### config.mk
export PLATFORM = ihp-sg13g2
export DESIGN_NAME = jtag_dr_scan_master
export DESIGN_NICKNAME = d
export VERILOG_FILES = /design/src/rtl/jtag_dr_scan_master.sv
export SDC_FILE = /design/constraint.sdc
export NUM_CORES = 1
export LEC_CHECK = 0
export ABC_CLOCK_PERIOD_IN_PS = 1700
export BUFFER_PORTS_ARGS = -buffer_cell sg13g2_buf_2
export CORE_MARGIN = 17
export CORE_UTILIZATION = 55
export DETAILED_ROUTE_END_ITERATION = 10
export GPL_TIMING_DRIVEN = 0
export PLACE_DENSITY = 0.84
export SLEW_MARGIN = 15
export SYNTH_ARGS = -nofsm -noshare
export SYNTH_HDL_FRONTEND = slang
export SYNTH_SLANG_ARGS = --single-unit
### constraint.sdc
create_clock -name clk -period 1.7 [get_ports clk]
set_clock_uncertainty 0.15 [all_clocks]
set_input_delay 0.085 -clock clk [delete_from_list [all_inputs] [get_ports clk]]
set_output_delay 0.085 -clock clk [all_outputs]
set_load 0.03 [all_outputs]
### src/rtl/jtag_dr_scan_master.sv
// Host-side JTAG sequencer: TAP reset or one LEN-bit DR scan, RTI to RTI.
// TCK is a divided clk; TMS/TDI launch on the falling edge, TDO samples on the rising edge.
module jtag_dr_scan_master #(
    parameter int LEN     = 4,
    parameter int CLK_DIV = 2
) (
    input  logic           clk,
    input  logic           reset,
    input  logic           start_scan,
    input  logic           start_reset,
    input  logic [LEN-1:0] tx_data,
    input  logic           tdo,
    output logic           tck,
    output logic           tms,
    output logic           tdi,
    output logic           busy,
    output logic           done,
    output logic [LEN-1:0] rx_data
);

    localparam int DW = $clog2(CLK_DIV + 1);
    localparam int BW = $clog2((LEN > 5 ? LEN : 5) + 1);

    typedef enum logic [3:0] {
        S_IDLE,
        S_TLR,
        S_RTI_GO,
        S_SEL,
        S_CAP,
        S_TO_SH,
        S_SHIFT,
        S_UPD,
        S_RTI_END
    } state_t;

    state_t          r_state;
    state_t          w_state_nx;
    logic [DW-1:0]   r_div;
    logic [BW-1:0]   r_bit;
    logic [BW-1:0]   w_bit_nx;
    logic            r_tck;
    logic            r_tms;
    logic            r_tdi;
    logic            r_done;
    logic [LEN-1:0]  r_sr;
    logic [LEN-1:0]  r_rx;
    logic [LEN-1:0]  w_sr_sh;
    logic            w_ph_end;
    logic            w_rise;
    logic            w_fall;
    logic            w_start;
    logic            w_tms_nx;
    logic            w_tdi_nx;

    assign w_ph_end = (r_div == DW'(CLK_DIV - 1));
    assign w_rise   = (r_state != S_IDLE) && !r_tck && w_ph_end;
    assign w_fall   = (r_state != S_IDLE) && r_tck && w_ph_end;
    assign w_start  = start_reset | start_scan;
    assign w_sr_sh  = (r_sr << 1) | LEN'(tdo);

    always_comb begin
        w_state_nx = r_state;
        w_bit_nx   = r_bit;
        unique case (r_state)
            S_IDLE: begin
                if (start_reset) begin
                    w_state_nx = S_TLR;
                    w_bit_nx   = '0;
                end else if (start_scan) begin
                    w_state_nx = S_SEL;
                end
            end
            S_TLR: begin
                if (w_fall) begin
                    if (r_bit == BW'(4)) w_state_nx = S_RTI_GO;
                    else w_bit_nx = r_bit + BW'(1);
                end
            end
            S_RTI_GO: if (w_fall) w_state_nx = S_IDLE;
            S_SEL:    if (w_fall) w_state_nx = S_CAP;
            S_CAP:    if (w_fall) w_state_nx = S_TO_SH;
            S_TO_SH: begin
                if (w_fall) begin
                    w_state_nx = S_SHIFT;
                    w_bit_nx   = '0;
                end
            end
            S_SHIFT: begin
                if (w_fall) begin
                    if (r_bit == BW'(LEN - 1)) w_state_nx = S_UPD;
                    else w_bit_nx = r_bit + BW'(1);
                end
            end
            S_UPD:     if (w_fall) w_state_nx = S_RTI_END;
            S_RTI_END: if (w_fall) w_state_nx = S_IDLE;
            default:   w_state_nx = S_IDLE;
        endcase

        // Pin values for the period about to start
        w_tms_nx = 1'b0;
        unique case (w_state_nx)
            S_TLR, S_SEL, S_UPD: w_tms_nx = 1'b1;
            S_SHIFT: w_tms_nx = (w_bit_nx == BW'(LEN - 1));
            default: w_tms_nx = 1'b0;
        endcase
        w_tdi_nx = (w_state_nx == S_SHIFT) && r_sr[LEN-1];
    end

    always_ff @(posedge clk or negedge reset) begin
        if (!reset) r_state <= S_IDLE;
        else        r_state <= w_state_nx;
    end

    always_ff @(posedge clk or negedge reset) begin
        if (!reset) begin
            r_div  <= '0;
            r_bit  <= '0;
            r_tck  <= 1'b0;
            r_tms  <= 1'b0;
            r_tdi  <= 1'b0;
            r_done <= 1'b0;
            r_sr   <= '0;
            r_rx   <= '0;
        end else begin
            r_done <= 1'b0;
            if (r_state == S_IDLE) begin
                r_div <= '0;
                if (w_start) begin
                    r_sr  <= tx_data;
                    r_bit <= w_bit_nx;
                    r_tms <= w_tms_nx;
                end
            end else begin
                r_div <= w_ph_end ? '0 : r_div + DW'(1);
                if (w_rise) begin
                    r_tck <= 1'b1;
                    if (r_state == S_SHIFT) r_sr <= w_sr_sh;
                end
                if (w_fall) begin
                    r_tck <= 1'b0;
                    r_tms <= w_tms_nx;
                    r_tdi <= w_tdi_nx;
                    r_bit <= w_bit_nx;
                    if (w_state_nx == S_IDLE) begin
                        r_done <= 1'b1;
                        if (r_state == S_RTI_END) r_rx <= r_sr;
                    end
                end
            end
        end
    end

    assign tck     = r_tck;
    assign tms     = r_tms;
    assign tdi     = r_tdi;
    assign busy    = (r_state != S_IDLE);
    assign done    = r_done;
    assign rx_data = r_rx;

endmodule
==> summary.md <==
| Metric | Value |
|---|---|
| Crit start category | flop |
| Total Routed Length | between 3 and 4 mm |
| Leakage power | a little over 0.09 uW |
| Total power | approximately 1800 uW |
| WHS | around 0.018 ns |
| CTS clk-pin slew, worst paths | ~0.07 ns |
| Hold Path Class | input port to flop |
| Ant. Diodes | 0 |
| Number of routed nets with antenna violations | 0 |
| Vias per cell | a little over 6 |
| GR Overflow Total | 0 |
| Number of well taps | 0 |
| Vias | between 1k and 1.5k |
| FF-to-FF setup slack | 0.07 ns |
| Max-cap violations | 0 |
| Number of CTS-inserted buffers | 5 |
| First-pass DRT Iterations | 4 |
| H-Tree Depth | 2 |
| Mapped Nets | 151 |
| Hold EP | r_sr[2] |
| Rows | 16 |
| Post-Synthesis Cells | ~140 |
| Initial antenna violation count | 0 |
| Final period util | 0.9578 |
| Die Wd | around 98 microns |
| Clock Path Buffers | 2 |
| Most used DFF post-synth | dfrbpq_1 |
| CTS tree | built |
| Global-route wire length before repair | 6.472 mm |
| 1st-iter DRT viols | approximately 80 |
| Final #Nets | 191 |
| DP HPWL | between 2 and 3 mm |
| Final min period | between 1.5 and 2 ns |
| CP required | about 1.6 ns |
| Max-fanout violation count | 0 |
| Overall routing resource usage | 0.05976 |
| # clock sinks | 21 |
| Synth-to-Final Area Change | 16.63% |
| Hold Path Depth | 4 |
| DRC errors left | 0 |
| Worst R2R End | tms |
| Reg2reg start | r_state[1] |
| Slew headroom | 0.9102 |
| Final Hold Fails | 0 |
| Initial core utilization | 0.5907 |
| Io pins | 18 |
| FF+latch count, synth | 21 |
| Full die area | 9682 sq um |
| Share of layout cells above drive strength 1 | 0.2131 |
| Crit path launch | r_state[1] |
| F_max | about 610 MHz |
| Status | finished clean |
| Final setup margin | 0.07179 ns |
| Placer Congestion | 0.4664 |
| Die Ht | between 90 and 100 microns |
| Inst Count DP | around 170 |
| Synth top area cells | dfrbpq_1 45%, o21ai_1 6.4%, nand2_1 4.5% |
| Clk root buf | buf_2 |
| Final setup violation count | 0 |
| Dpl ws | -0.04503 ns |
| Wire length on Metal4 | around 150 microns |
| Largest net degree at the start of global routing | 9 |
| Post-synth top area share | 0.4511 |
| Max-slew violation count | 0 |
| Final core occ | 0.6889 |
| Worst skew pair latency | 0.19 ns |
| Ys Warns | 1 |
| Critical path class | flop to flop |
| Synth cell types | 34 |
| Number of port buffers | 17 |
| Worst Reg-to-Reg Cells | 9 |
| DRT Metal2 WL | between 2 and 2.5 mm |
| VDD IR-drop max | between 0.003 and 0.004 V |
| Hold path start | tx_data[2] |
| Area leader, netlist | dfrbpq_1 |
| Least-Margin Pin Slew | around 0.23 ns |
| CP endpoint kind | flop |
| Power Density | 694.2 nW/um^2 |
| Core area | just under 4000 sq um |
| Fillers | around 190 |
| Wire per inst | 21.45 microns |
| Post-Layout Cell Count | ~180 |
| Wire length on Metal3 | 1.654 mm |
| Worst Path Arrival | 1.55 ns |
| Crit-path max FO | 8 |
| Syn avg cell area | 16.06 sq um |
| Vias in the first global route | around 1.1k |
| Syn Std Cell Area | between 2000 and 2500 sq um |
| Sequential share of the synthesized area | 0.4511 |
-- cell families after synthesis --
kind of cell	share of synthesized area
buffers and inverters	0.07956
DFF	0.4511
xor gates and xnor gates	0.01273
AOI/OAI and AO/OA	0.1416
and+or+nand+nor	0.2832
muxes	0.03182
-- per-stage QoR --
stage          cell area [sq um]   TNS (ns)
3_3_place_gp                2435          0
4_1_cts                     2629          0
3_5_place_dp                2500   -0.04503
5_1_grt                     2660  -0.008462
2_1_floorplan               2281          0
6_report                    2660          0
-- placed cells by master, fill, tap and decap left out, drive strengths merged --
cell type and n:
nand2b 4, or3 1, and4 2, nor2b 7, a22oi 2, nor4 1
mux2 4, and3 1, or4 4, nand4 1, or2 5, dlygate4sd3 4
a21oi 12, and2 7, nand3b 2, nand2 14, inv 11, xor2 1
nand3 1, o21ai 16, nor3 5, xnor2 1, buf 40, dfrbpq 21
a221oi 2, nor2 13, a21o 1
-- synth_stat cells, types with 3 or more instances --
library cell	n
o21ai_1	16
dfrbpq_1	21
a21oi_1	11
and2_1	7
nand2_1	14
nor3_1	5
or2_1	4
or4_1	3
mux2_1	4
nand2b_1	4
nor2b_1	6
inv_1	8
nor2_1	11
-- per-layer routing --
metal   track usage  vias to the layer above  share of wire
Metal1            -                      588              -
Metal3      0.09280                       33           0.42
Metal2       0.1539                      482           0.54
Metal4            0                        2          0.037
Metal5            0                        -        0.00076
-- flip-flops by register name (all words and copies together), names as in the netlist --
name,count
r_div,2
tdi,1
done,1
tck,1
rx_data,4
r_state,4
r_sr,4
tms,1
r_bit,3
-- power by group --
group / switching, uW / internal [uW]
Sequential: 72.1 / 854
Clock: 102 / 64.1
Combinational: 425 / 329
-- how the worst max path moves through the flow --
stage                     end  slack (ns)
after floorplan           tms        0.29
after global placement    tms        0.23
final                     tms        0.07
after detailed placement  tms       -0.05
after CTS                 tms       0.006
after global routing      tms      -0.008
-- critical path: stages, from the launching register on --
cell,delay [ns]
dfrbpq_1,0.22
buf_16,0.09
buf_1,0.15
nor4_2,0.14
buf_4,0.14
buf_2,0.12
nor2b_2,0.16
o21ai_1,0.09
or4_1,0.20
o21ai_1,0.07
-- layout make-up --
| cell class | instances | area, sq um | share of cell area |
|---|---|---|---|
| multi-input combinational | 107 | 1078 | 0.4052 |
| sequential | 21 | 1029 | 0.3868 |
| timing repair buffer | 33 | 310.3 | 0.1166 |
| clock buffer | 5 | 45.36 | 0.01705 |
| inverter | 8 | 43.55 | 0.01637 |
| buffer | 6 | 137.9 | 0.05184 |
| clock inverter | 3 | 16.33 | 0.006139 |
-- timing repair --
item / 4_1_cts / 5_1_grt
hold buffers: 4 / 0
setup buffers: 0 / 3
setup endpoints to repair: 1 / 3
hold endpoints to repair: 3 / 0
gates resized for setup: 1 / 2
pin swaps: 0 / 2
(Power assumes the default switching activity.)
